==> src/rtl/uart_tx_queue_pkg.sv <==
`default_nettype none
// ============================================================================
// Module      : uart_tx_queue_pkg
// Description : Shared constants and FSM state encoding for the UART
//               transmit queue and its byte FIFO.
// Revision    : 1.0 - initial release
// ============================================================================
package uart_tx_queue_pkg;

  // Width of one UART character as held in the queue
  localparam int UART_BYTE_WIDTH = 8;

  // Transmit handshake sequencer states
  typedef enum logic [1:0] {
    IDLE       = 2'd0,
    REQUEST    = 2'd1,
    WAIT_START = 2'd2,
    WAIT_DONE  = 2'd3
  } tx_state_e;

endpackage : uart_tx_queue_pkg
`default_nettype wire

==> src/rtl/uart_byte_fifo.sv <==
`default_nettype none
// ============================================================================
// Module      : uart_byte_fifo
// Description : Generic synchronous circular FIFO with registered count,
//               full/empty flags and a sticky overflow flag. A push at full
//               is still accepted when a pop happens on the same edge.
// Revision    : 1.0 - initial release
// ============================================================================
module uart_byte_fifo #(
  parameter int DEPTH      = 16,
  parameter int ADDR_WIDTH = $clog2(DEPTH),
  parameter int DATA_WIDTH = 8
) (
  input  logic                  clk,
  input  logic                  rst_n,
  input  logic                  i_wr_en,
  input  logic [DATA_WIDTH-1:0] i_wr_data,
  input  logic                  i_rd_en,
  input  logic                  i_clear_overflow,
  output logic [DATA_WIDTH-1:0] o_rd_data,
  output logic                  o_full,
  output logic                  o_empty,
  output logic [ADDR_WIDTH:0]   o_count,
  output logic                  o_overflow
);

  localparam logic [ADDR_WIDTH:0] C_FULL_COUNT = (ADDR_WIDTH + 1)'(DEPTH);

  logic [DATA_WIDTH-1:0] r_mem [DEPTH];
  logic [ADDR_WIDTH-1:0] r_wr_ptr;
  logic [ADDR_WIDTH-1:0] r_rd_ptr;
  logic [ADDR_WIDTH:0]   r_count;
  logic                  r_overflow;

  logic w_full;
  logic w_empty;
  logic w_pop;
  logic w_push;
  logic w_reject;

  assign w_full   = (r_count == C_FULL_COUNT);
  assign w_empty  = (r_count == '0);
  assign w_pop    = i_rd_en && !w_empty;
  // A pop on the same edge frees a slot, so a push at full is still legal
  assign w_push   = i_wr_en && (!w_full || w_pop);
  assign w_reject = i_wr_en && w_full && !w_pop;

  // Pointers and occupancy; pointers wrap naturally since DEPTH is 2**N
  always_ff @(posedge clk or negedge rst_n) begin
    if (!rst_n) begin
      r_wr_ptr <= '0;
      r_rd_ptr <= '0;
      r_count  <= '0;
    end else begin
      if (w_push) r_wr_ptr <= r_wr_ptr + 1'b1;
      if (w_pop)  r_rd_ptr <= r_rd_ptr + 1'b1;
      case ({w_push, w_pop})
        2'b10:   r_count <= r_count + 1'b1;
        2'b01:   r_count <= r_count - 1'b1;
        default: r_count <= r_count;
      endcase
    end
  end

  // Sticky overflow; a rejected push beats a simultaneous clear
  always_ff @(posedge clk or negedge rst_n) begin
    if (!rst_n) begin
      r_overflow <= 1'b0;
    end else if (w_reject) begin
      r_overflow <= 1'b1;
    end else if (i_clear_overflow) begin
      r_overflow <= 1'b0;
    end
  end

  // Storage array, intentionally left without reset
  always_ff @(posedge clk) begin
    if (w_push) r_mem[r_wr_ptr] <= i_wr_data;
  end

  assign o_rd_data  = r_mem[r_rd_ptr];
  assign o_full     = w_full;
  assign o_empty    = w_empty;
  assign o_count    = r_count;
  assign o_overflow = r_overflow;

endmodule : uart_byte_fifo
`default_nettype wire

==> src/rtl/uart_tx_queue.sv <==
`default_nettype none
// ============================================================================
// Module      : uart_tx_queue
// Description : Byte queue feeding a UART transmitter. Pops one byte at a
//               time into a held data register, issues a one-cycle request
//               and tracks the UART busy flag (synchronized) to completion.
// Revision    : 1.0 - initial release
// ============================================================================
module uart_tx_queue
  import uart_tx_queue_pkg::*;
#(
  parameter int DEPTH      = 16,
  parameter int ADDR_WIDTH = $clog2(DEPTH)
) (
  input  logic                       masterClock,
  input  logic                       reset,
  input  logic [UART_BYTE_WIDTH-1:0] wrData,
  input  logic                       wrEnable,
  output logic                       full,
  output logic                       empty,
  output logic [ADDR_WIDTH:0]        count,
  output logic                       overflow,
  input  logic                       clearOverflow,
  output logic [UART_BYTE_WIDTH-1:0] txData,
  output logic                       txRequest,
  input  logic                       txActive
);

  tx_state_e                  r_state;
  tx_state_e                  w_state_next;
  logic                       r_sync_meta;
  logic                       r_tx_active_sync;
  logic [UART_BYTE_WIDTH-1:0] r_tx_data;
  logic                       r_tx_request;
  logic                       w_pop;
  logic                       w_empty;
  logic [UART_BYTE_WIDTH-1:0] w_head;

  uart_byte_fifo #(
    .DEPTH      (DEPTH),
    .ADDR_WIDTH (ADDR_WIDTH),
    .DATA_WIDTH (UART_BYTE_WIDTH)
  ) u_fifo (
    .clk              (masterClock),
    .rst_n            (reset),
    .i_wr_en          (wrEnable),
    .i_wr_data        (wrData),
    .i_rd_en          (w_pop),
    .i_clear_overflow (clearOverflow),
    .o_rd_data        (w_head),
    .o_full           (full),
    .o_empty          (w_empty),
    .o_count          (count),
    .o_overflow       (overflow)
  );

  // Two-flop synchronizer for the UART busy flag from the divided clock domain
  always_ff @(posedge masterClock or negedge reset) begin
    if (!reset) begin
      r_sync_meta      <= 1'b0;
      r_tx_active_sync <= 1'b0;
    end else begin
      r_sync_meta      <= txActive;
      r_tx_active_sync <= r_sync_meta;
    end
  end

  // Next-state and pop decode; never start a byte while the UART is busy
  always_comb begin
    w_state_next = r_state;
    w_pop        = 1'b0;
    case (r_state)
      IDLE: begin
        if (!w_empty && !r_tx_active_sync) begin
          w_pop        = 1'b1;
          w_state_next = REQUEST;
        end
      end
      REQUEST:    w_state_next = WAIT_START;
      WAIT_START: if (r_tx_active_sync)  w_state_next = WAIT_DONE;
      WAIT_DONE:  if (!r_tx_active_sync) w_state_next = IDLE;
      default:    w_state_next = IDLE;
    endcase
  end

  // State, registered request pulse and held transmit byte
  always_ff @(posedge masterClock or negedge reset) begin
    if (!reset) begin
      r_state      <= IDLE;
      r_tx_request <= 1'b0;
      r_tx_data    <= '0;
    end else begin
      r_state      <= w_state_next;
      r_tx_request <= (w_state_next == REQUEST);
      if (w_pop) r_tx_data <= w_head;
    end
  end

  assign empty     = w_empty;
  assign txData    = r_tx_data;
  assign txRequest = r_tx_request;

endmodule : uart_tx_queue
`default_nettype wire
==> config.mk <==
export PLATFORM = asap7
export DESIGN_NAME = uart_tx_queue
export DESIGN_NICKNAME = d
export VERILOG_FILES = /design/src/rtl/uart_tx_queue_pkg.sv /design/src/rtl/uart_byte_fifo.sv /design/src/rtl/uart_tx_queue.sv
export SDC_FILE = /design/constraint.sdc
export NUM_CORES = 1
export LEC_CHECK = 0
export ABC_AREA = 1
export BUFFER_PORTS_ARGS = -buffer_cell BUFx2_ASAP7_75t_R
export CORE_ASPECT_RATIO = 0.9
export CORE_MARGIN = 1.5
export CORE_UTILIZATION = 55
export CORNER = TC
export DETAILED_ROUTE_END_ITERATION = 10
export PLACE_DENSITY = 0.76
export SLEW_MARGIN = 20
export SYNTH_ARGS = -nofsm -noshare
export SYNTH_HDL_FRONTEND = slang
export SYNTH_SLANG_ARGS = --single-unit
==> constraint.sdc <==
# times in ps, capacitances in fF
create_clock -name masterClock -period 463 [get_ports masterClock]
set_input_delay 46.3 -clock masterClock [delete_from_list [all_inputs] [get_ports masterClock]]
set_output_delay 46.3 -clock masterClock [all_outputs]
set_load 2 [all_outputs]
=== Word level (Yosys, flattened, before mapping) ===
Memory sizes are Yosys's and may differ from the RTL's. A register that Yosys moved wholly into a read port is not among the register bits.
Index checks and enable logic that the tools add are counted.

* Equality and inequality tests: 7
* Muxes and demuxes: 11
* Reduce and logical (&&, ||, !) cells: 15
* Add/sub/neg operators: 4

{| class="wikitable"
|+ Operator list
! operator !! number
|-
| $pmux 5 s2 || 1
|-
| $add 4x1->4 const B || 2
|-
| $pmux 2 s4 || 1
|-
| $eq 2x1->1 const B || 3
|-
| $eq 2x2->1 const B || 3
|-
| $mux 1 || 6
|-
| $mux 2 || 3
|-
| $add 5x1->5 const B || 1
|-
| $eq 5x5->1 const B || 1
|-
| $logic_and 1x1->1 || 5
|-
| $logic_not 1->1 || 5
|-
| $logic_not 5->1 || 1
|-
| $sub 5x1->5 const B || 1
|-
| $reduce_bool 2->1 || 2
|-
| $logic_not 2->1 || 1
|-
| $logic_or 1x1->1 || 1
|}

* Register bits: 19
* Input bits: 13
* Bits in writable memories: 128
* Memories kept: 1

{| class="wikitable"
|+ Memories
! memory !! depth !! bits a word !! rd ports !! clocked after memory_dff !! write ports !! line !! RTL
|-
| u_fifo.r_mem || 16 || 8 || 1 || 1 || 1 || uart_byte_fifo.sv:29 || <nowiki>logic [DATA_WIDTH-1:0] r_mem [DEPTH];</nowiki>
|}

=== Longest topological paths before layout ===
Gate-level depths: netlist of the first run.

* Depth after elaboration: 10
* Mapped depth: 12
* Gate-level depth less buffers: 12

=== By module ===
From an unflattened synthesis of the first run, not the netlist that was laid out.

* Cell total of the unflattened synthesis: 885
* Area, all modules: 118.710 µm²

{| class="wikitable"
|+ By module, submodules not included
! module !! times used !! cells an instance !! sequential area each (µm²) !! area each (µm²)
|-
| uart_byte_fifo || 1 || 825 || 42.632 || 108.898
|-
| uart_tx_queue || 1 || 60 || 4.928 || 9.812
|}

=== Least setup slack after synthesis of the first run ===
OpenSTA, ideal clock, no wires.

* Path type: reg-to-reg
* Start point: reg u_fifo.r_count[3], in the netlist u_fifo.o_count[3]
* End point: reg u_fifo.r_count[3], in the netlist u_fifo.o_count[3]
* Library setup time: 22.6 ps
* Stages on the path, launching flop included: 13
* Period minus slack after synthesis: 417.0 ps
* Arrival: 394.4 ps
* Slack: 46.0 ps
* Path through: DFFASRHQNx1 -> NAND2x2 -> NOR2x1 -> AOI21x1 -> NAND2x1 -> INVx1 -> FAx1 -> INVx1 -> FAx1 -> XOR2x2 -> NOR2x1 -> AO21x1 -> NAND2x1

* Cells in the longest elaborated chain, start to end: 10
* Elaborated cells between the ends (all ways): 16

{| class="wikitable"
|+ Ends and longest elaborated chain
! element !! line !! RTL
|-
| from (decl) || uart_byte_fifo.sv:32 || <nowiki>logic [ADDR_WIDTH:0] r_count;</nowiki>
|-
| from (signal assigned) || uart_byte_fifo.sv:58 || <nowiki>2'b10: r_count <= r_count + 1'b1;</nowiki>
|-
| from (signal assigned) || uart_byte_fifo.sv:59 || <nowiki>2'b01: r_count <= r_count - 1'b1;</nowiki>
|-
| from (signal assigned) || uart_byte_fifo.sv:60 || <nowiki>default: r_count <= r_count;</nowiki>
|-
| $logic_not 5->1 || uart_byte_fifo.sv:42 || <nowiki>assign w_empty = (r_count == '0);</nowiki>
|-
| $logic_not 1->1 || uart_byte_fifo.sv:43, uart_tx_queue.sv:74 ||
|-
| $logic_and 1x1->1 || uart_tx_queue.sv:74 || <nowiki>if (!w_empty && !r_tx_active_sync) begin</nowiki>
|-
| $mux 1 || uart_tx_queue.sv:74 ||
|-
| $mux 1 || uart_tx_queue.sv:72 || <nowiki>case (r_state)</nowiki>
|-
| $logic_and 1x1->1 || uart_byte_fifo.sv:43 || <nowiki>assign w_pop = i_rd_en && !w_empty;</nowiki>
|-
| $logic_or 1x1->1 || uart_byte_fifo.sv:45 || <nowiki>assign w_push = i_wr_en && (!w_full || w_pop);</nowiki>
|-
| $logic_and 1x1->1 || uart_byte_fifo.sv:45 ||
|-
| $eq 2x1->1 or $eq 2x2->1 (tied branches) || uart_byte_fifo.sv:57 || <nowiki>case ({w_push, w_pop})</nowiki>
|-
| $pmux 5 s2 or $reduce_bool 2->1 (tied branches) || n/a ||
|}

Parallel ways exist; a longest one is shown, timed or not.
A chain may end at the register's enable or synchronous reset.

=== Worst setup path after layout of the first run ===
* Start point: reg r_state[1]
* End point: reg u_fifo.r_count[3], in the netlist u_fifo.o_count[3]

* Cells in the longest elaborated chain, start to end: 7
* Elaborated cells between the ends (all ways): 9

{| class="wikitable"
|+ Ends and longest elaborated chain
! element !! line !! RTL
|-
| from (decl) || uart_tx_queue.sv:29 || <nowiki>tx_state_e r_state;</nowiki>
|-
| from (signal assigned) || uart_tx_queue.sv:93 || <nowiki>r_state <= w_state_next;</nowiki>
|-
| $logic_not 2->1 * || uart_tx_queue.sv:72 ||
|-
| $mux 1 * || uart_tx_queue.sv:72 ||
|-
| $logic_and 1x1->1 * || uart_byte_fifo.sv:43 ||
|-
| $logic_or 1x1->1 || uart_byte_fifo.sv:45 ||
|-
| $logic_and 1x1->1 || uart_byte_fifo.sv:45 ||
|-
| $eq 2x1->1 or $eq 2x2->1 (tied branches) || uart_byte_fifo.sv:57 ||
|-
| $pmux 5 s2 or $reduce_bool 2->1 (tied branches) || n/a ||
|}

Mark *: on every way between the ends. The rest lies on a longest branch, timed or not.

==> results.yml, run 1 <==
timing:
  skew_ps: 10.2
  worst_slew_pin_slew_ps: 217
  setup_tns_ps: 0
  setup_slack_ps: 54.9
  maxSlewHeadroom_pct: 32.3
  period_minus_slack_ps: 408
  finalHoldViolCount: 0
  setup_violations: 0
  rsz0062_at_grt: "false"
  drv_slew: 0
  period_share_pct: 88.1
  max_freq_mhz: 2450
clock_network:
  htreeDepth: 4
  path_clk_slew_ps: 15
  clk_latency_ps: 90
  root_buffer: "BUFx4"
  cts.sinks: 155
  numCtsBuffers: 17
  clk_path_buf_depth: 2
  tritoncts: "built"
die:
  core-area_um2: 216
  die-height_um: 17.1
  num_rows: 51
  die_x_um: 18.7
  die-area_um2: 321
  io_pins: 30
  initial_core_util_pct: 56.7
worst_hold_path:
  hp-class: "input port to flop"
logic_synthesis:
  syn_avg_cell_area_um2: 0.127
  yosysSeqAreaShare_pct: 38.9
  synthCells: 963
  synth-simple-area-share_pct: 25.7
  synthFlopType: "DFFHQNx1"
  synth-xor-area-share_pct: 0.930
  synth_area_um2: 122
  synthAdderAreaFrac_pct: 0.334
  synth_commonest_cells: "INVx1 (155), NAND2x1 (150), DFFHQNx1 (128)"
  yosysMostFrequentCell: "INVx1"
  synth_cell_types: 30
  synth_area_leaders: "DFFHQNx1 (31%), OAI21x1 (12%), NAND2x1 (11%)"
  synth_compound_area_share_pct: 24.0
  yosysWarningCount: 1
  ys_ff_latch: 155
  synthArstFlopShare_pct: 17.4
  synth_top_area_share_pct: 30.5
  synth_largest_area_cell: "DFFHQNx1"
  synth_comb_area_leader: "simple AND/OR/NAND/NOR gates"
job:
  maxCapViolations: 0
pwr:
  power_density_nw_per_um2: 17800
  p_leak_nw: 96.9
  ir_worst_vdd_uv: 7190
  p_sw_mw: 0.956
  power.share.sequential_pct: 35.5
  p_int_mw: 1.37
  p_sw_share_pct: 41.2
  p_total_mw: 2.32
  comb_power_share_pct: 49.4
  clkPwrFrac_pct: 15.2
setup_path:
  crit_fanout: 5
  arrival_ps: 471
  cp-start-kind: "flop"
  endpoint_kind: "flop"
  criticalPathCategory: "flop to flop"
  worstPathRequired_ps: 526
  reg2reg_slack_ps: 55
placement:
  dp_hpwl_mm: 1.60
  gp_congestion: 0.548
  io_buffers: 29
  pre_cts_ws_ps: 58.3
  dpl.cell_count: 1076
detailed_routing:
  drc: 0
  antenna_left: 0
  routedWlPerCell_um: 2.06
  dr.first_iter.drc_count: 132
  totalWireLength_mm: 2.31
  vias: 7828
  drtPass1Iterations: 4
  via_per_inst: 6.95
cells_and_area:
  areaGrowthSynthToFinish_pct: 6.71
  post-route-util_pct: 60.5
  drive_gt1_share_pct: 18.0
  finalNonFillerCells: 1126
  layout.nets: 1027
  insertedDiodeCount: 0
grt:
  first_global_vias: 7018
  gr-total-overflow: 0
  grt_first_pass_wirelength_mm: 3.65
  grt_max_degree: 61
  grt_usage_pct: 8.92
run_status:
  outcome: "completed"
critical path: stages (launching register included):
cell	delay [ps]
DFFASRHQNx1	78
NAND3x1	42
AOI21x1	20
NAND2x1	38
INVx1	33
FAx1	29
INVx1	26
FAx1	29
XOR2x2	34
OR2x2	24
AO21x1	21
NAND2x1	11
timing repair:
item | CTS | global route
setup buffers | 0 | 0
hold buffers | 19 | 0
gates resized for setup | 0 | 0
hold endpoints to repair | 58 | 0
final cells by class:
type / instances / area [um2]
clock buffer: 27 / 4.67
tie: 27 / 1.18
fill: 1159 / 85.1
multi-input combinational: 595 / 62.4
inverter: 157 / 6.91
timing repair buffer: 59 / 4.52
tap: 102 / 2.97
sequential: 155 / 47.6
clock inverter: 4 / 0.321
worst paths after layout:
check | startpoint | end | cells past startpoint
worst max register to register | r_state[1] | u_fifo.o_count[3] | 11
worst min-delay path | wrData[1] | u_fifo.r_mem[12][1] | 3
worst max-delay path | r_state[1] | u_fifo.o_count[3] | 11
min in group asynchronous | reset | u_fifo.r_wr_ptr[0] | 5
max in group asynchronous | reset | txData[4] | 5
worst min register to register | r_sync_meta | r_tx_active_sync | 1
flip-flops by register name, summed over array words and instances (netlist names):
name and cells:
r_state 2, u_fifo.o_overflow 1, u_fifo.r_mem 128, u_fifo.r_wr_ptr 4, txRequest 1, r_tx_active_sync 1, txData 8, u_fifo.r_rd_ptr 4
r_sync_meta 1, u_fifo.o_count 5
stage by stage:
stage	cell area [um2]	hold slack [ps]
after floorplan	123	25.1
after global placement	124	49.2
after detailed placement	124	50.0
after CTS	130	5.04
after global routing	130	2.54
final	130	5.78
power by group through the flow:
stage	registers [mW]	logic (mW)	clock network, mW
after global routing	0.832	1.20	0.367
after detailed placement	0.838	1.14	0
after CTS	0.825	1.15	0.355
after floorplan	0.818	1.04	0
after global placement	0.836	1.13	0
final	0.823	1.15	0.352
cell usage in the layout, fill, tap and decap left out, types with 31 or more instances in the layout:
cell type | synthesis | final
NAND2x1 | 150 | 150
INVx1 | 155 | 154
DFFHQNx1 | 128 | 128
AO21x1 | 31 | 31
OR3x1 | 31 | 31
OAI21x1 | 126 | 126
AOI21x1 | 62 | 62
OA21x2 | 45 | 45
BUFx2 | 34 | 51
NOR2x1 | 81 | 81
metal layers:
| layer | wire [um] | track usage [%] | vias up |
|---|---|---|---|
| M3 | 1080 | 16.4 | 413 |
| M5 | 31 | 1.40 | 2 |
| M6 | 2 | 0 | 0 |
| M4 | 261 | 2.79 | 39 |
| M1 | - | - | 3069 |
| M2 | 938 | 23.1 | 4305 |
| M7 | 0 | 0 | - |
cell families after synthesis:
| logic type | count (synthesis) |
|---|---|
| other | 1 |
| XOR/XNOR | 7 |
| buffers and inverters | 212 |
| flip-flops | 155 |
| AND/OR/NAND/NOR | 321 |
| AO/OA/AOI/OAI | 265 |
| adder cells (fa/ha/maj) | 2 |
No activity file was read; power rests on OpenSTA's default activity.
==> inputs of run 2 (changes only) <==
Settings changed: ABC_AREA 1 to unset, CTS_BUF_LIST set to BUFx16f_ASAP7_75t_R.
==> results.yml, run 2 <==
placement:
  gp_congestion: 0.553
  io_buffers: 29
  dp_hpwl_mm: 1.29
setup_path:
  reg2reg_depth: 9
  worstPathRequired_ps: 506
  startpoint: "u_fifo.o_count[3]"
  arrival_ps: 410
  endpoint_kind: "flop"
  cp-start-kind: "flop"
  worstReg2RegStart: "u_fifo.o_count[3]"
  reg2reg_slack_ps: 96
  r2r-end: "u_fifo.o_count[3]"
  setup.worst_path.end: "u_fifo.o_count[3]"
  criticalPathCategory: "flop to flop"
  crit_fanout: 5
detailed_routing:
  routedWlPerCell_um: 2.26
  dr_wl_m3_mm: 1.01
  wl_m2_um: 765
  drtPass1Iterations: 4
  dr.first_iter.drc_count: 181
  route.m4.wl_um: 198
  vias: 6863
  totalWireLength_mm: 2.02
  antenna_left: 0
  drc: 0
  via_per_inst: 7.69
logic_synthesis:
  yosysSeqAreaShare_pct: 43.7
  yosysWarningCount: 1
  synthCells: 774
  synth_largest_area_cell: "DFFHQNx1"
  synth_commonest_cells: "NAND2x1 (134), DFFHQNx1 (128), OA21x2 (128)"
  synth_area_um2: 109
  synthFlopType: "DFFHQNx1"
  syn_avg_cell_area_um2: 0.141
  synthArstFlopShare_pct: 17.4
  synth_top_area_share_pct: 34.3
  synth_area_leaders: "DFFHQNx1 (34%), OA21x2 (12%), NAND2x1 (11%)"
  yosysMostFrequentCell: "NAND2x1"
  ys_ff_latch: 155
  synth_cell_types: 37
timing:
  period_share_pct: 79.3
  drv_slew: 0
  setup_tns_ps: 0
  rsz0062_at_grt: "false"
  max_freq_mhz: 2720
  period_minus_slack_ps: 367
  maxSlewHeadroom_pct: 45.9
  finalHoldViolCount: 0
  worst_slew_pin_slew_ps: 173
  skew_ps: 7.29
  setup_violations: 0
cells_and_area:
  seq_area_um2: 47.6
  layout.nets: 801
  multiInputGateArea_um2: 51.5
  insertedDiodeCount: 0
  drive_gt1_share_pct: 35.8
  layout_common_cells: "NAND2x1 (134), OA21x2 (128), DFFHQNx1 (128)"
  final_common_cell: "NAND2x1"
  largest_register: "u_fifo.r_mem"
  largest_reg_flops: 128
  fill_cells: 901
  areaGrowthSynthToFinish_pct: 4.65
die:
  core-area_um2: 192
  io_pins: 30
  die_x_um: 17.8
  die-height_um: 16.3
  initial_core_util_pct: 56.7
  num_rows: 48
  die-area_um2: 291
pwr:
  p_leak_nw: 91.7
  ir_worst_vdd_uv: 6910
  power_density_nw_per_um2: 19700
  p_total_mw: 2.24
clock_network:
  clk_latency_ps: 61
  path_clk_slew_ps: 12
  numCtsBuffers: 17
  htreeDepth: 4
  tritoncts: "built"
  clk_path_buf_depth: 2
  root_buffer: "BUFx16f"
  cts.sinks: 155
grt:
  gr-total-overflow: 0
  first_global_vias: 6349
  grt_max_degree: 75
  grt_usage_pct: 8.49
  grt_first_pass_wirelength_mm: 3.20
job:
  maxCapViolations: 0
worst_hold_path:
  hold_depth: 2
  hp-class: "input port to flop"
run_status:
  outcome: "completed"
[run 2: cell types whose count changed after synthesis, moves of 9 or more]
cell     delta
INVx1     -117
OAI21x1   -115
OA21x2     +83
NOR2x1     -80
AOI21x1    -57
AND2x2     +46
AO21x1     +34
AO221x1    +20
NAND2x1    -16
NAND3x1    -15
BUFx6f     +12
NAND2x2    -10
OR3x1       -9
[run 2: cell families after synthesis]
| logic type | count (synthesis) | share of synthesized area (%) |
|---|---|---|
| AO/OA/AOI/OAI | 251 | 24.4 |
| XOR/XNOR | 9 | 1.34 |
| adder cells (fa/ha/maj) | 2 | 0.375 |
| buffers and inverters | 106 | 8.87 |
| flip-flops | 155 | 43.7 |
| other | 1 | 0.0402 |
| AND/OR/NAND/NOR | 250 | 21.2 |
[run 2: cell type report]
| type | instances | share of cell area, % |
|---|---|---|
| Sequential cell | 155 | 41.8 |
| Inverter | 40 | 1.58 |
| Timing Repair Buffer | 33 | 2.56 |
| Tie cell | 27 | 1.04 |
| Clock buffer | 17 | 4.79 |
| Multi-Input combinational cell | 512 | 45.3 |
| Tap cell | 96 | 2.46 |
| Clock inverter | 12 | 0.538 |
[run 2: worst max-delay path, cell delays in order (launching register included)]
cell         delay [ps]
DFFASRHQNx1          73
AND5x2               44
OR3x1                41
INVx1                29
FAx1                 34
INVx1                23
FAx1                 25
OR3x1                33
OA21x2               19
XNOR2x2              28
[run 2: worst min-delay path by stage]
stage,startpoint,end,slack [ps]
floorplan,reset,r_state[0],25
global placement,r_sync_meta,r_tx_active_sync,49
CTS,txActive,r_sync_meta,5
finish,txActive,r_sync_meta,6
global route,txActive,r_sync_meta,3
detailed placement,r_sync_meta,r_tx_active_sync,48
[run 2: metrics by stage]
stage | std cells | setup WS [ps] | cell area [um2] | hold WS [ps] | util (%)
6_report | 892 | 95.9 | 114 | 5.54 | 59.4
5_1_grt | 892 | 85.5 | 114 | 3.34 | 59.4
3_5_place_dp | 860 | 101 | 107 | 48.4 | 55.9
2_1_floorplan | 800 | 116 | 110 | 25.1 | -
3_3_place_gp | 860 | 111 | 107 | 49.3 | 55.9
4_1_cts | 890 | 98.8 | 113 | 4.76 | 59.1
[run 2: routing by layer]
metal	global-route usage, %	vias to the layer above	part of all wire [%]
M1	-	2576	-
M2	19.5	3849	38
M3	17.5	391	50
M4	2.53	45	9.8
M5	1.49	2	1.9
M6	0	0	0.20
M7	0	-	0
[run 2: report_power, final]
group	total (mW)	internal (mW)	switching, mW
registers	0.915	0.751	0.163
logic	0.909	0.511	0.398
clock network	0.414	0.255	0.159
[run 2: timing repair]
item	4_1_cts	5_1_grt
hold buffers	1	0
setup buffers	0	0
endpoints found under the hold margin	1	0
resized for setup	0	0
==> inputs of run 3 (changes only) <==
Clock period 463 ps to 348 ps, I/O delays scaled along.
==> results.yml, run 3 (same netlist as run 2, synthesis figures left out) <==
setup_path:
  r2r-end: "u_fifo.o_count[3]"
  cp_slowest_cell: "DFFASRHQNx1"
  cp-start-kind: "flop"
  setup.worst_path.end: "u_fifo.o_count[3]"
  startpoint: "r_state[0]"
  endpoint_kind: "flop"
  reg2reg_slack_ps: 15
  cp.buffers_inverters: 2
  crit_chain: "NAND3x2 > OR3x1 > INVx2 > FAx1 > INVx1 > FAx1 > OR3x1 > OA21x2 > XNOR2x2"
  worstPathRequired_ps: 387
  criticalPathCategory: "flop to flop"
  crit_family: "simple AND/OR/NAND/NOR gates"
  worstReg2RegStart: "r_state[0]"
  path_depth: 9
  reg2reg_depth: 9
  crit_fanout: 5
  arrival_ps: 372
  max_stage_delay_ps: 75
worst_hold_path:
  hp-class: "input port to asynchronous set/reset pin"
timing:
  setup_violations: 0
  drv_slew: 0
  max_freq_mhz: 3000
  finalHoldViolCount: 0
  maxSlewHeadroom_pct: 60.6
  skew_ps: 6.23
  worst_slew_pin_slew_ps: 126
  period_minus_slack_ps: 333
  period_share_pct: 95.7
  setup_tns_ps: 0
  rsz0062_at_grt: "false"
  whs_ps: 11.1
job:
  maxCapViolations: 0
cells_and_area:
  layout_common_cells: "NAND2x1 (134), OA21x2 (128), DFFHQNx1 (128)"
  final_common_cell: "NAND2x1"
  largest_register: "u_fifo.r_mem"
  largest_reg_flops: 128
  drive_gt1_share_pct: 38.7
  insertedDiodeCount: 0
  areaGrowthSynthToFinish_pct: 7.05
  layout.nets: 833
detailed_routing:
  totalWireLength_mm: 1.99
  drc: 0
  drtPass1Iterations: 4
  vias: 6806
  dr.first_iter.drc_count: 143
  via_per_inst: 7.34
  antenna_left: 0
  routedWlPerCell_um: 2.15
clock_network:
  path_clk_slew_ps: 11
  root_buffer: "BUFx16f"
  clk_latency_ps: 59
  clk_path_buf_depth: 2
  tritoncts: "built"
  cts.sinks: 155
  htreeDepth: 4
  numCtsBuffers: 17
grt:
  use_m3_pct: 17.3
  grt.busiest_layer: "M2"
  gr-total-overflow: 0
  grt_first_pass_wirelength_mm: 3.14
  grt_usage_pct: 8.39
  first_global_vias: 6270
  grt_max_degree: 75
  m2_usage_pct: 19.0
  m4_usage_pct: 2.20
pwr:
  p_leak_nw: 96.1
  power_density_nw_per_um2: 25800
  ir_worst_vdd_uv: 11000
die:
  core-area_um2: 192
  num_rows: 48
  io_pins: 30
  die_x_um: 17.8
  die-area_um2: 291
  die-height_um: 16.3
  initial_core_util_pct: 56.7
placement:
  gp_congestion: 0.582
  io_buffers: 29
  dp_hpwl_mm: 1.34
run_status:
  outcome: "completed"
[run 3: power breakdown]
| part | switching, mW | internal [mW] |
|---|---|---|
| clock network | 0.220 | 0.344 |
| logic | 0.550 | 0.697 |
| registers | 0.198 | 1.00 |
[run 3: worst min path at each step]
stage / to / slack [ps] / cells after the start
final: r_state[0] / 11 / 2
after floorplan: r_state[0] / 14 / 0
after CTS: r_sync_meta / 9 / 3
after global routing: u_fifo.o_overflow / 11 / 2
after detailed placement: r_sync_meta / 41 / 1
after global placement: r_sync_meta / 40 / 1
[run 3: cell type report]
cell class	instances	area (um2)
clock buffer	17	5.45
tap	96	2.80
sequential	155	47.6
fill	918	75.3
clock inverter	15	0.875
inverter	40	1.81
multi-input combinational	512	51.5
tie	27	1.18
timing repair buffer	65	5.25
[run 3: routing by layer]
layer / vias up / wire, um
M1: 2645 / -
M2: 3756 / 771
M3: 353 / 1000
M4: 52 / 168
M5: 0 / 53
M6: 0 / 0
M7: - / 0
[run 3: per-stage QoR]
stage	util [%]	setup slack, ps	total power [mW]	area [um2]	std cells
after floorplan	-	1.48	2.32	110	800
after global placement	57.2	21.0	2.43	110	889
after detailed placement	57.2	12.1	2.45	110	889
after CTS	60.7	7.97	3.01	116	926
after global routing	60.7	3.90	3.10	116	927
final	60.7	14.9	3.01	116	927
[run 3: what timing repair did]
item | CTS | global route
setup buffers | 0 | 1
setup endpoints to repair | 0 | 1
resized for setup | 0 | 1
hold buffers | 5 | 0
endpoints found under the hold margin | 24 | 0
